`src/rtl/rom_stream_fetcher.sv`:
```
// Credit-limited ROM read controller: streams num_bytes consecutive ROM bytes
// through a small byte FIFO and packs them LSB-first into PACK-byte words.
module rom_stream_fetcher #(
    parameter int ADDR_WD    = 8,
    parameter int DATA_WD    = 8,
    parameter int PACK       = 2,
    parameter int FIFO_DEPTH = 4
) (
    input  logic                      clk,
    input  logic                      reset_n,
    input  logic                      start,
    input  logic [ADDR_WD-1:0]        base_addr,
    input  logic [ADDR_WD:0]          num_bytes,
    output logic                      busy,
    output logic                      done,
    output logic                      rom_rd_vld,
    output logic [ADDR_WD-1:0]        rom_rd_addr,
    input  logic [DATA_WD-1:0]        rom_rd_data,
    input  logic                      rom_rd_data_vld,
    output logic                      out_vld,
    output logic [DATA_WD*PACK-1:0]   out_data,
    output logic                      out_last,
    input  logic                      out_rdy
);

    localparam int PW = (FIFO_DEPTH > 1) ? $clog2(FIFO_DEPTH) : 1;
    localparam int CW = $clog2(FIFO_DEPTH + 1);
    localparam int NW = ADDR_WD + 1;

    if (PACK < 1 || PACK > 4 || FIFO_DEPTH < 2 * PACK) begin : g_param_check
        $error("rom_stream_fetcher: requires 1 <= PACK <= 4 and FIFO_DEPTH >= 2*PACK");
    end

    typedef enum logic [1:0] {IDLE, FETCH, DRAIN} state_t;

    state_t               state;
    logic [DATA_WD-1:0]   mem [FIFO_DEPTH];
    logic [PW-1:0]        wr_ptr, rd_ptr;
    logic [CW-1:0]        fifo_count;
    logic                 inflight;
    logic [ADDR_WD-1:0]   addr;
    logic [NW-1:0]        num_r, issued, returned, popped;

    logic                    push;
    int                      pop_n;
    logic                    can_issue;
    logic                    last_word;
    logic [DATA_WD*PACK-1:0] word;

    function automatic logic [PW-1:0] ptr_add(input logic [PW-1:0] p, input int n);
        int s;
        s = int'(p) + n;
        if (s >= FIFO_DEPTH) s = s - FIFO_DEPTH;
        return PW'(s);
    endfunction

    always_comb begin
        push  = rom_rd_data_vld && inflight;
        pop_n = 0;
        if (state != IDLE && (!out_vld || out_rdy)) begin
            if (int'(fifo_count) >= PACK)
                pop_n = PACK;
            else if (returned == num_r && fifo_count != '0)
                pop_n = int'(fifo_count);
        end
        // Credit covers FIFO contents, the return landing now, the read on the
        // port and the one being decided, net of bytes leaving this cycle.
        can_issue = (state == FETCH) && (issued < num_r) &&
                    (int'(fifo_count) - pop_n + int'(inflight) + int'(rom_rd_vld) < FIFO_DEPTH);
        last_word = (int'(popped) + pop_n == int'(num_r));
        word = '0;
        for (int i = 0; i < PACK; i++) begin
            if (i < pop_n) word[i*DATA_WD +: DATA_WD] = mem[ptr_add(rd_ptr, i)];
        end
    end

    // NOTE: storage has no reset; fifo_count alone says which entries are valid.
    always_ff @(posedge clk) begin
        if (push) mem[wr_ptr] <= rom_rd_data;
    end

    // NOTE: all state below uses non-blocking assignments so every register
    // samples the pre-edge values computed above, independent of statement order.
    always_ff @(posedge clk) begin
        if (!reset_n) begin
            state       <= IDLE;
            wr_ptr      <= '0;
            rd_ptr      <= '0;
            fifo_count  <= '0;
            inflight    <= 1'b0;
            addr        <= '0;
            num_r       <= '0;
            issued      <= '0;
            returned    <= '0;
            popped      <= '0;
            busy        <= 1'b0;
            done        <= 1'b0;
            rom_rd_vld  <= 1'b0;
            rom_rd_addr <= '0;
            out_vld     <= 1'b0;
            out_data    <= '0;
            out_last    <= 1'b0;
        end else begin
            done     <= 1'b0;
            inflight <= rom_rd_vld;

            if (push) begin
                wr_ptr   <= ptr_add(wr_ptr, 1);
                returned <= returned + 1'b1;
            end
            rd_ptr     <= ptr_add(rd_ptr, pop_n);
            fifo_count <= CW'(int'(fifo_count) + int'(push) - pop_n);
            popped     <= popped + NW'(pop_n);

            if (pop_n != 0) begin
                out_vld  <= 1'b1;
                out_data <= word;
                out_last <= last_word;
            end else if (out_vld && out_rdy) begin
                out_vld  <= 1'b0;
                out_data <= '0;
                out_last <= 1'b0;
            end

            case (state)
                IDLE: begin
                    rom_rd_vld <= 1'b0;
                    if (start) begin
                        if (num_bytes != '0) begin
                            // The first read goes out with the state change.
                            num_r       <= num_bytes;
                            rom_rd_vld  <= 1'b1;
                            rom_rd_addr <= base_addr;
                            addr        <= base_addr + 1'b1;
                            issued      <= NW'(1);
                            returned    <= '0;
                            popped      <= '0;
                            busy        <= 1'b1;
                            state       <= FETCH;
                        end else begin
                            done <= 1'b1;
                        end
                    end
                end
                FETCH: begin
                    rom_rd_vld <= can_issue;
                    if (can_issue) begin
                        rom_rd_addr <= addr;
                        addr        <= addr + 1'b1;
                        issued      <= issued + 1'b1;
                    end
                    if (issued == num_r || (can_issue && issued + 1'b1 == num_r))
                        state <= DRAIN;
                end
                DRAIN: begin
                    rom_rd_vld <= 1'b0;
                    if (out_vld && out_rdy && out_last &&
                        returned == num_r && fifo_count == '0) begin
                        busy  <= 1'b0;
                        done  <= 1'b1;
                        state <= IDLE;
                    end
                end
                default: state <= IDLE;
            endcase
        end
    end

endmodule

```
`config.mk`:
```
export PLATFORM = asap7
export DESIGN_NAME = rom_stream_fetcher
export DESIGN_NICKNAME = d
export VERILOG_FILES = /design/src/rtl/rom_stream_fetcher.sv
export SDC_FILE = /design/constraint.sdc
export NUM_CORES = 1
export LEC_CHECK = 0
export ABC_CLOCK_PERIOD_IN_PS = 405
export BUFFER_PORTS_ARGS = -buffer_cell BUFx2_ASAP7_75t_R
export CORE_MARGIN = 1.2
export CORE_UTILIZATION = 40
export CORNER = BC
export CTS_CLUSTER_DIAMETER = 25
export DETAILED_ROUTE_END_ITERATION = 6
export HOLD_SLACK_MARGIN = 6.0
export PLACE_DENSITY = 0.56
export SKIP_CTS_REPAIR_TIMING = 1
export SYNTH_ARGS = -nofsm -noshare
export SYNTH_HDL_FRONTEND = slang
export SYNTH_SLANG_ARGS = --single-unit
```
`constraint.sdc`:
```
# times in ps, capacitances in fF
create_clock -name clk -period 405 [get_ports clk]
set_input_delay 40.5 -clock clk [delete_from_list [all_inputs] [get_ports clk]]
set_output_delay 40.5 -clock clk [all_outputs]
set_load 3 [all_outputs]
```
`asap7_excerpts/config.mk`:
```
# Excerpt of asap7/config.mk
# The design's config.mk overrides what is set with ?=.
export DONT_USE_CELLS          = *x1p*_ASAP7* *xp*_ASAP7*
export DONT_USE_CELLS          += SDF* ICG*
export IO_PLACER_H             ?= M4
export IO_PLACER_V             ?= M5
export PLACE_DENSITY ?= 0.60
export MIN_ROUTING_LAYER       ?= M2
export MIN_CLK_ROUTING_LAYER   ?= M4
export MAX_ROUTING_LAYER       ?= M7
```
`asap7_excerpts/tech.lef`:
```
# Excerpt of asap7/lef/asap7_tech_1x_201209.lef
LAYER M2
  TYPE ROUTING ;
  DIRECTION HORIZONTAL ;
  WIDTH 0.018 ;
  PITCH 0.045 0.036 ;
END M2
LAYER M3
  TYPE ROUTING ;
  DIRECTION VERTICAL ;
  PITCH 0.036 ;
  WIDTH 0.018 ;
END M3
LAYER M4
  TYPE ROUTING ;
  DIRECTION HORIZONTAL ;
  PITCH 0.048 ;
  WIDTH 0.024 ;
END M4
LAYER M5
  TYPE ROUTING ;
  DIRECTION VERTICAL ;
  PITCH 0.048 ;
  WIDTH 0.024 ;
END M5
LAYER M6
  TYPE ROUTING ;
  DIRECTION HORIZONTAL ;
  PITCH 0.064 ;
  WIDTH 0.032 ;
END M6
LAYER M7
  TYPE ROUTING ;
  DIRECTION VERTICAL ;
  PITCH 0.064 ;
  WIDTH 0.032 ;
  TYPE ROUTING ;
  DIRECTION VERTICAL ;
END M7
# Excerpt of asap7/lef/asap7sc7p5t_28_R_1x_220121a.lef
SITE asap7sc7p5t
  CLASS CORE ;
  SIZE 0.054 BY 0.270 ;
END asap7sc7p5t
```
`asap7_excerpts/setRC.tcl`:
```
# Excerpt of asap7/setRC.tcl
# kohm/um and fF/um, for estimates until the routed wires are extracted.
set_layer_rc -layer M2 -resistance 4.62311E-02 -capacitance 1.84542E-01
set_layer_rc -layer M3 -resistance 3.63251E-02 -capacitance 1.53955E-01
set_layer_rc -layer M4 -resistance 2.03083E-02 -capacitance 1.89434E-01
set_layer_rc -layer M5 -resistance 1.93005E-02 -capacitance 1.71593E-01
set_layer_rc -layer M6 -resistance 1.18619E-02 -capacitance 1.76146E-01
set_layer_rc -layer M7 -resistance 1.25311E-02 -capacitance 1.47030E-01
set_wire_rc -signal -resistance 3.23151E-02 -capacitance 1.73323E-01
set_wire_rc -clock -resistance 5.13971E-02 -capacitance 1.44549E-01
```
`asap7_excerpts/cells.lib`:
```
/* Excerpt of the cell library that the flow read, with its values unchanged. It holds, for a
   selection of cell families, the type with the most instances after synthesis of the first run.
   Some cells of the worst setup path after synthesis of the first run are included. Some of that
   path's arcs have their delay table, with only the index points near the path's slews and loads.
   Of an arc's conditions, only those that set its delay on the path are kept. Units and nominal
   conditions, the same in each file, are given once. Other cells, attributes and tables are
   omitted. */
/* asap7/lib/NLDM/asap7sc7p5t_AO_RVT_FF_nldm_211120.lib.gz */
library (asap7sc7p5t_AO_RVT_FF_nldm_211120) {
  delay_model : table_lookup;
  capacitive_load_unit (1,ff);
  leakage_power_unit : "1pW";
  time_unit : "1ps";
  voltage_unit : "1V";
  nom_temperature : 0;
  nom_voltage : 0.77;
  operating_conditions (PVT_0P77V_0C) {
    process : 1;
    temperature : 0;
    voltage : 0.77;
  }
  lu_table_template (delay_template_7x7_x1) {
    variable_1 : input_net_transition;
    variable_2 : total_output_net_capacitance;
  }
  cell (AO21x1_ASAP7_75t_R) {
    area : 0.08748;
    leakage_power () {
      value : 82.0151;
    }
    pin (Y) {
      direction : output;
      function : "(A1 * A2) + (B)";
      max_capacitance : 46.08;
    }
    pin (A1) {
      direction : input;
      capacitance : 0.620008;
    }
    pin (A2) {
      direction : input;
      capacitance : 0.634173;
    }
    pin (B) {
      direction : input;
      capacitance : 0.634463;
    }
  }
  cell (AOI221x1_ASAP7_75t_R) {
    area : 0.20412;
    pin (Y) {
      direction : output;
      function : "(!A1 * !B1 * !C) + (!A1 * !B2 * !C) + (!A2 * !B1 * !C) + (!A2 * !B2 * !C)";
      max_capacitance : 46.08;
      timing () {
        related_pin : "C";
        timing_sense : negative_unate;
        timing_type : combinational;
        when : "(A1 * !A2 * B1 * !B2)";
        cell_rise (delay_template_7x7_x1) {
          index_1 ("5, 10");
          index_2 ("0.72, 1.44, 2.88");
          values ( \
            "9.08972, 11.8567, 17.3633", \
            "10.4051, 13.2235, 18.7567" \
          );
        }
      }
    }
    pin (A1) {
      direction : input;
      capacitance : 0.975663;
    }
    pin (A2) {
      direction : input;
      capacitance : 0.929709;
    }
    pin (B1) {
      direction : input;
      capacitance : 0.978058;
    }
    pin (B2) {
      direction : input;
      capacitance : 0.937198;
    }
    pin (C) {
      direction : input;
      capacitance : 0.953341;
    }
  }
}
/* asap7/lib/NLDM/asap7sc7p5t_INVBUF_RVT_FF_nldm_220122.lib.gz */
library (asap7sc7p5t_INVBUF_RVT_FF_nldm_211120) {
  cell (INVx1_ASAP7_75t_R) {
    area : 0.04374;
    leakage_power () {
      value : 32.6162;
    }
    pin (Y) {
      direction : output;
      function : "!A";
      max_capacitance : 46.08;
    }
    pin (A) {
      direction : input;
      capacitance : 0.683716;
    }
  }
}
/* asap7/lib/NLDM/asap7sc7p5t_OA_RVT_FF_nldm_211120.lib.gz */
library (asap7sc7p5t_OA_RVT_FF_nldm_211120) {
  cell (OA21x2_ASAP7_75t_R) {
    area : 0.10206;
    leakage_power () {
      value : 118.393;
    }
    pin (Y) {
      direction : output;
      function : "(A1 * B) + (A2 * B)";
      max_capacitance : 92.16;
    }
    pin (A1) {
      direction : input;
      capacitance : 0.618357;
    }
    pin (A2) {
      direction : input;
      capacitance : 0.64849;
    }
    pin (B) {
      direction : input;
      capacitance : 0.636321;
    }
  }
}
/* asap7/lib/NLDM/asap7sc7p5t_SIMPLE_RVT_FF_nldm_211120.lib.gz */
library (asap7sc7p5t_SIMPLE_RVT_FF_nldm_250407) {
  lu_table_template (delay_template_7x7) {
    variable_1 : input_net_transition;
    variable_2 : total_output_net_capacitance;
  }
  cell (AND5x2_ASAP7_75t_R) {
    area : 0.2916;
    pin (Y) {
      direction : output;
      function : "(A * B * C * D * E)";
      max_capacitance : 368.64;
      timing () {
        related_pin : "A";
        timing_sense : positive_unate;
        timing_type : combinational;
        cell_rise (delay_template_7x7) {
          index_1 ("5, 10, 20");
          index_2 ("5.76, 11.52, 23.04");
          values ( \
            "29.0458, 38.1173, 54.2842", \
            "30.2261, 39.3147, 55.47", \
            "32.7199, 41.7832, 57.9742" \
          );
        }
      }
    }
    pin (A) {
      direction : input;
      capacitance : 1.08663;
    }
    pin (B) {
      direction : input;
      capacitance : 1.0386;
    }
    pin (C) {
      direction : input;
      capacitance : 1.07039;
    }
    pin (D) {
      direction : input;
      capacitance : 1.03709;
    }
    pin (E) {
      direction : input;
      capacitance : 1.02537;
    }
  }
  cell (FAx1_ASAP7_75t_R) {
    area : 0.20412;
    pin (CON) {
      direction : output;
      function : "(!A * !B) + (!A * !CI) + (!B * !CI)";
      max_capacitance : 46.08;
      timing () {
        related_pin : "CI";
        timing_sense : negative_unate;
        timing_type : combinational;
        when : "(!A * B)";
        cell_rise (delay_template_7x7) {
          index_1 ("10, 20");
          index_2 ("2.88, 5.76, 11.52");
          values ( \
            "26.4331, 41.4159, 71.1427", \
            "29.5052, 44.5427, 74.3594" \
          );
        }
      }
    }
    pin (SN) {
      direction : output;
      function : "(A * B * !CI) + (A * !B * CI) + (!A * B * CI) + (!A * !B * !CI)";
      max_capacitance : 46.08;
    }
    pin (A) {
      direction : input;
      capacitance : 2.04328;
    }
    pin (B) {
      direction : input;
      capacitance : 2.24198;
    }
    pin (CI) {
      direction : input;
      capacitance : 1.65129;
    }
  }
  cell (NAND2x1_ASAP7_75t_R) {
    area : 0.08748;
    cell_leakage_power : 73.0228;
    leakage_power () {
      value : 73.0228;
    }
    pin (Y) {
      direction : output;
      function : "(!A) + (!B)";
      max_capacitance : 46.08;
    }
    pin (A) {
      direction : input;
      capacitance : 1.07898;
    }
    pin (B) {
      direction : input;
      capacitance : 1.08055;
    }
  }
  cell (NAND3x1_ASAP7_75t_R) {
    area : 0.16038;
    pin (Y) {
      direction : output;
      function : "(!A) + (!B) + (!C)";
      max_capacitance : 46.08;
      timing () {
        related_pin : "B";
        timing_sense : negative_unate;
        timing_type : combinational;
        cell_fall (delay_template_7x7) {
          index_1 ("20, 40");
          index_2 ("0.72, 1.44, 2.88, 5.76");
          values ( \
            "8.5827, 10.4548, 13.7875, 19.7356", \
            "9.99631, 12.3912, 16.458, 23.3216" \
          );
        }
      }
    }
    pin (A) {
      direction : input;
      capacitance : 1.42068;
    }
    pin (B) {
      direction : input;
      capacitance : 1.38196;
    }
    pin (C) {
      direction : input;
      capacitance : 1.33341;
    }
  }
}
/* asap7/lib/NLDM/asap7sc7p5t_SEQ_RVT_FF_nldm_220123.lib */
library (asap7sc7p5t_SEQ_RVT_FF_nldm_220123) {
  lu_table_template (delay_template_7x7) {
    variable_1 : input_net_transition;
    variable_2 : total_output_net_capacitance;
  }
  cell (DFFHQNx1_ASAP7_75t_R) {
    area : 0.2916;
    leakage_power () {
      value : 150.698;
    }
    pin (QN) {
      direction : output;
      function : "IQN";
      max_capacitance : 46.08;
      timing () {
        related_pin : "CLK";
        timing_sense : non_unate;
        timing_type : rising_edge;
        cell_rise (delay_template_7x7) {
          index_1 ("5, 10");
          index_2 ("2.88, 5.76");
          values ( \
            "42.5329, 51.6495", \
            "44.0722, 53.2093" \
          );
        }
      }
    }
    pin (CLK) {
      direction : input;
      capacitance : 0.52201;
    }
    pin (D) {
      direction : input;
      capacitance : 0.62135;
    }
    ff (IQN,IQNN) {
      clocked_on : "CLK";
      next_state : "!D";
    }
  }
}
```
## Use of the excerpt's cells after synthesis of the first run

Instances and area:

| cell type | number | area of all instances (µm²) |
|---|---|---|
| DFFHQNx1 | 115 | 33.534 |
| INVx1 | 92 | 4.024 |
| NAND2x1 | 84 | 7.348 |
| OA21x2 | 59 | 6.022 |
| AO21x1 | 46 | 4.024 |
| AND5x2 | 3 | 0.875 |
| AOI221x1 | 1 | 0.204 |
| FAx1 | 1 | 0.204 |
| NAND3x1 | 1 | 0.160 |
| types not in the excerpt (38) | 341 | 37.835 |
| all cells | 743 | 94.231 |

## Worst setup path after synthesis of the first run, arc by arc

OpenSTA, ideal clock, no wires.

| launch | value |
|---|---|
| path kind | reg2reg |
| launch clock arrival | 0.0 ps |

Arcs:

| cell type | timing arc | edge in and out | slew at the input (ps) | fanout | output load (fF) | cell delay (ps) |
|---|---|---|---|---|---|---|
| DFFHQNx1 | CLK -> QN | rise -> rise | 0.0 | 6 | 4.95 | 47.5 |
| XNOR2x2 | A -> Y | rise -> rise | 37.4 | 1 | 0.58 | 25.1 |
| AND2x2 | B -> Y | rise -> rise | 6.9 | 2 | 1.69 | 15.5 |
| AND5x2 | D -> Y | rise -> rise | 9.1 | 6 | 4.41 | 34.4 |
| NAND3x1 | B -> Y | rise -> fall | 20.8 | 2 | 2.30 | 12.6 |
| FAx1 | CI -> CON | fall -> rise | 18.1 | 5 | 4.01 | 34.8 |
| INVx1 | A -> Y | rise -> fall | 60.9 | 3 | 2.21 | 18.4 |
| OR5x1 | D -> Y | fall -> fall | 23.5 | 3 | 2.22 | 40.1 |
| AO221x1 | B1 -> Y | fall -> fall | 19.4 | 1 | 0.95 | 23.6 |
| AOI221x1 | C -> Y | fall -> rise | 9.9 | 1 | 1.03 | 11.6 |
| AND5x2 | E -> Y | rise -> rise | 19.2 | 1 | 1.08 | 30.5 |
| AND5x2 | A -> Y | rise -> rise | 11.2 | 1 | 0.65 | 22.5 |
| OA21x2 | A2 -> Y | rise -> rise | 9.9 | 1 | 0.62 | 15.1 |

| end of the path | value |
|---|---|
| arrival | 331.7 ps |
| data required time | 389.9 ps |
| path slack | 58.3 ps |

==> summary.txt, run 1 <==
Drt
  • Routed len/inst: ~2.1 um
  • DR iter-0 viols: approximately 130
  • DRT Pass-1 Iters: 4
  • Vias per Instance: roughly 7.0
  • Detailed Route WL: approximately 1900 um
  • Antenna Violating Nets Remaining: 0
  • M3 WL: around 950 um
  • M4 WL: about 130 um
  • Routed length on M2: 772 um
  • Vias: between 6000 and 7000
  • DRC: 0

Global routing
  • First-pass GRT wire length: just over 3000 um
  • M2 Track Usage GR: ~17%
  • M3 Resource Use GR: ~15%
  • Overflow after GRT: 0
  • Largest net degree at the start of global routing: 50
  • GRT Resource Usage Total: 7.36%
  • GR peak layer: M2
  • Number of global-route vias before repair: approximately 6000
  • M4 Track Usage GR: ~2.5%

Final layout
  • Multi-input logic area: 52.8 sq um
  • Most frequent cells in the layout: DFFHQNx1 (115), INVx1 (92), NAND2x1 (84)
  • Fillers: about 1200
  • Ant. Diodes: 0
  • Area added between synthesis and finish: 11.7%
  • Ratio of cells with drive above 1 in the final layout: just under 40%
  • Final nets: 834
  • Commonest non-fill, non-tap cell in the layout: DFFHQNx1
  • Storage cell area: roughly 34 sq um

Timing
  • Setup TNS: 0 ps
  • Final Setup Violations: 0
  • Setup Skew: 3.81 ps
  • Fin crit share: about nine tenths
  • Slew HR: between 50 and 60%
  • Max Slew Vio Count: 0
  • Final min period: about 370 ps
  • Fmax: roughly 2.7 GHz
  • RSZ-0062 raised after global routing: no
  • Slew @ Worst Pin: 154 ps
  • Final hold violations: 0
  • Setup ws final: a little under 40 ps

Worst setup path
  • RR Startpoint: num_r[0]
  • Cell mode on critical path: AND5x2
  • CP Capture Type: register
  • Crit path kind: reg -> reg
  • CP Launch Type: register
  • WP data required: 456 ps
  • Max incr delay on CP: approximately 53 ps
  • Largest delay share family, worst path: simple AND/OR/NAND/NOR gates
  • CP Buf/Inv Count: 1
  • Critical path, cell by cell: XNOR2x2, OA211x2, AND5x2, NAND3x1, FAx1, INVx1, OR5x1, AO221x1, AOI221x1, AND5x2, AND5x2, OA21x2
  • Crit path launch: num_r[0]
  • Critical path's slowest cell: DFFHQNx1
  • Crit-path max FO: 6
  • Critical path arrival: 416 ps

Die
  • # rows: 56
  • Starting Density: 40.8%
  • Vert. Die Dim: 17.7 um
  • Core Region: ~230 sq um
  • Die area: about 310 sq um
  • Die width: 17.7 um
  • I/O Pins: about 60

Pwr
  • PwrDens: roughly 15000 nW/um^2
  • Worst VDD drop: about 3400 uV
  • P_leak: a little under 70 nW
  • Total power: between 0.0015 and 0.002 W

Synth
  • Mean Syn Cell Area: between 0.1 and 0.15 sq um
  • Async set-reset flop share out of synthesis: 0%
  • Yosys reg bits: 115
  • Cell area after technology mapping: about 94 sq um
  • Syn Nets: between 700 and 800
  • Synth warnings: 1
  • Syn Inst Count: 743
  • Cell variety after synth: 47
  • Top_reg_cell synth: DFFHQNx1
  • Register area share after synthesis: between 30 and 40%

CTS
  • Sink Count: ~120
  • CTS tree: done
  • Clk buf depth: 2
  • Reg clk slew, reported paths: between 10 and 15 ps
  • Root Buffer: BUFx4
  • Skew-Pair Late Insertion Delay: slightly above 60 ps
  • CTS H-tree lvls: 4
  • Inserted Clock Buffers: 17

Placed design
  • Pre-CTS setup slack: 39.9 ps
  • Final GP Congestion: approximately 0.55
  • Post-DP HPWL: approximately 1400 um
  • IO Port Bufs: 58

Min path
  • Worst Hold Class: in -> reg
  • Hold_sp: rom_rd_data[0]

Run
  • Max-Cap Viols: 0

Run status
  • Outcome: complete, no violations
## final cells by class
type,count,share of cell area [%]
flip-flops and latches,115,31.8
repair buffers,84,5.93
multi-input cells,492,50.1
well taps,112,3.10
inverters,93,3.88
clock inverters,6,0.415
clock buffers,25,4.72
## where the power goes
part | internal [W] | leakage (nW) | switching [W]
clock | 0.000346 | 4.99 | 0.000189
combinational | 0.000248 | 46.4 | 0.000238
sequential | 0.000527 | 17.7 | 0.0000449
## sequential cells by signal, indices dropped and copies added (netlist names), 3 cells and up
signal / flops
num_r: 9
mem: 32
fifo_count: 3
out_data: 16
popped: 9
issued: 9
returned: 9
addr: 8
rom_rd_addr: 8
## path summary, 6_finish.rpt
kind	to	slack, ps	cells past startpoint
max reg2reg	out_last	40	12
min reg2reg	rom_rd_addr[1]	41	1
min	mem[1][0]	10	3
max	out_last	40	12
## cells in the mapped netlist, types with 7 or more instances
cell type	n	area share, %
AND3x1	33	3.1
AND4x1	8	0.87
BUFx2	32	2.5
OA211x2	45	5.6
AOI21x1	9	1.1
INVx1	92	4.3
AO22x1	17	2.4
NAND2x1	84	7.8
XNOR2x2	36	6.1
AO21x1	46	4.3
OR3x1	18	1.7
NOR2x1	22	2.0
AND2x2	40	3.7
OR2x2	7	0.65
OAI21x1	16	2.0
OA21x2	59	6.4
DFFHQNx1	115	36
## layer usage
layer,part of all wire [%],up-vias
M2,41,3567
M7,0,-
M1,-,2623
M3,50,276
M5,2.6,0
M6,0,0
M4,6.9,48
## cell families after synthesis
logic type | synth area share, %
buffers and inverters | 8.42
flip-flops | 35.6
adder cells (fa/ha/maj) | 0.495
XOR/XNOR | 7.91
AND/OR/NAND/NOR | 23.1
AO/OA/AOI/OAI | 24.5
## metrics by stage
step / hold WS [ps] / instance area [sq um] / cells / util [%]
after floorplan: 39.0 / 94.2 / 743 / -
after global placement: 40.6 / 98.6 / 878 / 42.7
after detailed placement: 40.7 / 98.6 / 878 / 42.7
after CTS: -3.48 / 104 / 909 / 45.0
after global routing: 6.90 / 105 / 927 / 45.6
final: 9.88 / 105 / 927 / 45.6
## tightest hold or removal path, cell delays in order
cell	delay, ps
BUFx2	10
BUFx2	15
OA21x2	17
Power figures use the tool's default switching activity.
==> inputs of run 2 (changes only) <==
CORE_ASPECT_RATIO = 1.25   (was not set)
==> summary.txt, run 2 (same netlist as run 1, synthesis figures left out) <==
Timing
  • Final min period: 367 ps (+1.41 ps)
  • Slew HR: 52.8% (+0.92 points)
  • Final Setup Violations: 0 (unchanged)
  • Max Slew Vio Count: 0 (unchanged)
  • Slew @ Worst Pin: 151 ps (-2.93 ps)
  • Setup Skew: 4.28 ps (+0.468 ps)
  • Setup ws final: 38.2 ps (-1.41 ps)
  • Setup TNS: 0 ps (unchanged)
  • Fin crit share: 90.6% (+0.35 points)
  • RSZ-0062 raised after global routing: no
  • Fmax: 2.73 GHz (-0.38%)
  • Final hold violations: 0 (unchanged)

Worst setup path
  • Crit path kind: reg -> reg
  • CP Launch Type: register
  • Critical path arrival: 418 ps (+2 ps)
  • Crit-path max FO: 6 (unchanged)
  • WP data required: 456 ps (about the same)
  • CP Capture Type: register

Drt
  • DRC: 0 (unchanged)
  • DR iter-0 viols: 151 (+15%)
  • Routed len/inst: 2.01 um (-2.0%)
  • DRT Pass-1 Iters: 3 (-1)
  • Detailed Route WL: 1900 um (-0.16%)
  • Vias: 6536 (+0.34%)
  • Vias per Instance: 6.92 (-1.5%)
  • Antenna Violating Nets Remaining: 0 (unchanged)

Global routing
  • Largest net degree at the start of global routing: 50 (unchanged)
  • GRT Resource Usage Total: 7.35% (about the same)
  • Overflow after GRT: 0 (unchanged)
  • Number of global-route vias before repair: 6004 (+0.33%)
  • First-pass GRT wire length: 2990 um (-0.96%)

Final layout
  • Top reg by flops: mem
  • Commonest non-fill, non-tap cell in the layout: DFFHQNx1
  • Most frequent cells in the layout: DFFHQNx1 (115), INVx1 (92), NAND2x1 (84)
  • Final nets: 836 (+0.24%)
  • Largest registers: mem: 32 flops, out_data: 16 flops
  • Largest register FFs: 32 (unchanged)
  • Ant. Diodes: 0 (unchanged)
  • Area added between synthesis and finish: 13.1%
  • Util after Layout: 45.9% (+0.30 points)
  • Final cell count without fillers: 944 (+1.8%)
  • Ratio of cells with drive above 1 in the final layout: 40.0% (+0.22 points)

Min path
  • Worst Hold Class: in -> reg

CTS
  • Inserted Clock Buffers: 17 (unchanged)
  • Root Buffer: BUFx4
  • CTS tree: done
  • Clk buf depth: 2 (unchanged)
  • CTS H-tree lvls: 4 (unchanged)
  • Reg clk slew, reported paths: 12 ps (about the same)
  • Skew-Pair Late Insertion Delay: 62 ps (about the same)
  • Sink Count: 115 (unchanged)

Run
  • Max-Cap Viols: 0 (unchanged)

Placed design
  • Placed cell count: 892 (+1.6%)
  • Post-DP HPWL: 1410 um (+0.65%)
  • Final GP Congestion: 0.526 (-4.0%)
  • Pre-CTS setup slack: 39.3 ps (-0.617 ps)
  • IO Port Bufs: 58 (unchanged)

Pwr
  • P_leak: 70.1 nW (+1.3%)
  • PwrDens: 15600 nW/um^2 (+2.9%)
  • Total power: 0.00166 W (+4.2%)
  • Worst VDD drop: 4100 uV (+21%)

Die
  • Die area: 315 sq um (+0.15%)
  • Starting Density: 40.5% (-0.23 points)
  • # rows: 63 (+13%)
  • Die width: 16.1 um (-9.1%)
  • I/O Pins: 59 (unchanged)
  • Core Region: 232 sq um (+0.57%)
  • Vert. Die Dim: 19.6 um (+10%)

Run status
  • Outcome: complete, no violations
## run 2: worst max-delay path, stage by stage, from the launching register on
cell	delay, ps
DFFHQNx1	55
XNOR2x1	20
OA21x2	18
AND5x2	36
NAND3x1	14
FAx1	40
INVx1	21
OR5x1	42
AO221x1	25
AOI221x1	13
AND5x2	31
AND5x2	23
OA21x2	15
## run 2: worst paths after layout
path | start | end | slack (ps) | cells past startpoint
max | returned[4] | out_last | 38 | 12
min | rom_rd_data[5] | mem[1][5] | 9 | 3
min reg2reg | rom_rd_addr[1] | rom_rd_addr[1] | 41 | 1
max reg2reg | returned[4] | out_last | 38 | 12
## run 2: final cells by class
type	count	area, sq um
well taps	126	3.67
fillers	1189	126
inverters	93	4.08
clock buffers	25	5.57
flip-flops and latches	115	33.5
repair buffers	86	6.39
multi-input cells	492	52.8
clock inverters	7	0.598
## run 2: per-stage QoR
stage	cell area, sq um	hold slack (ps)
after floorplan	94.2	39.0
after global placement	99.0	40.6
after detailed placement	99.0	41.1
after CTS	105	-4.78
after global routing	107	6.15
final	107	8.91
## run 2: report_power, final
part           total (W)  switching (W)  internal, W
clock network   0.000601       0.000202     0.000400
logic           0.000485       0.000237     0.000248
registers       0.000573      0.0000456     0.000527
## run 2: layer usage
metal | global-route usage [%] | routed length, um | vias up
M6 | 0 | 0 | 0
M1 | - | - | 2628
M7 | 0 | 0 | -
M3 | 15.9 | 997 | 264
M2 | 15.7 | 743 | 3593
M4 | 1.86 | 106 | 51
M5 | 2.02 | 51 | 0
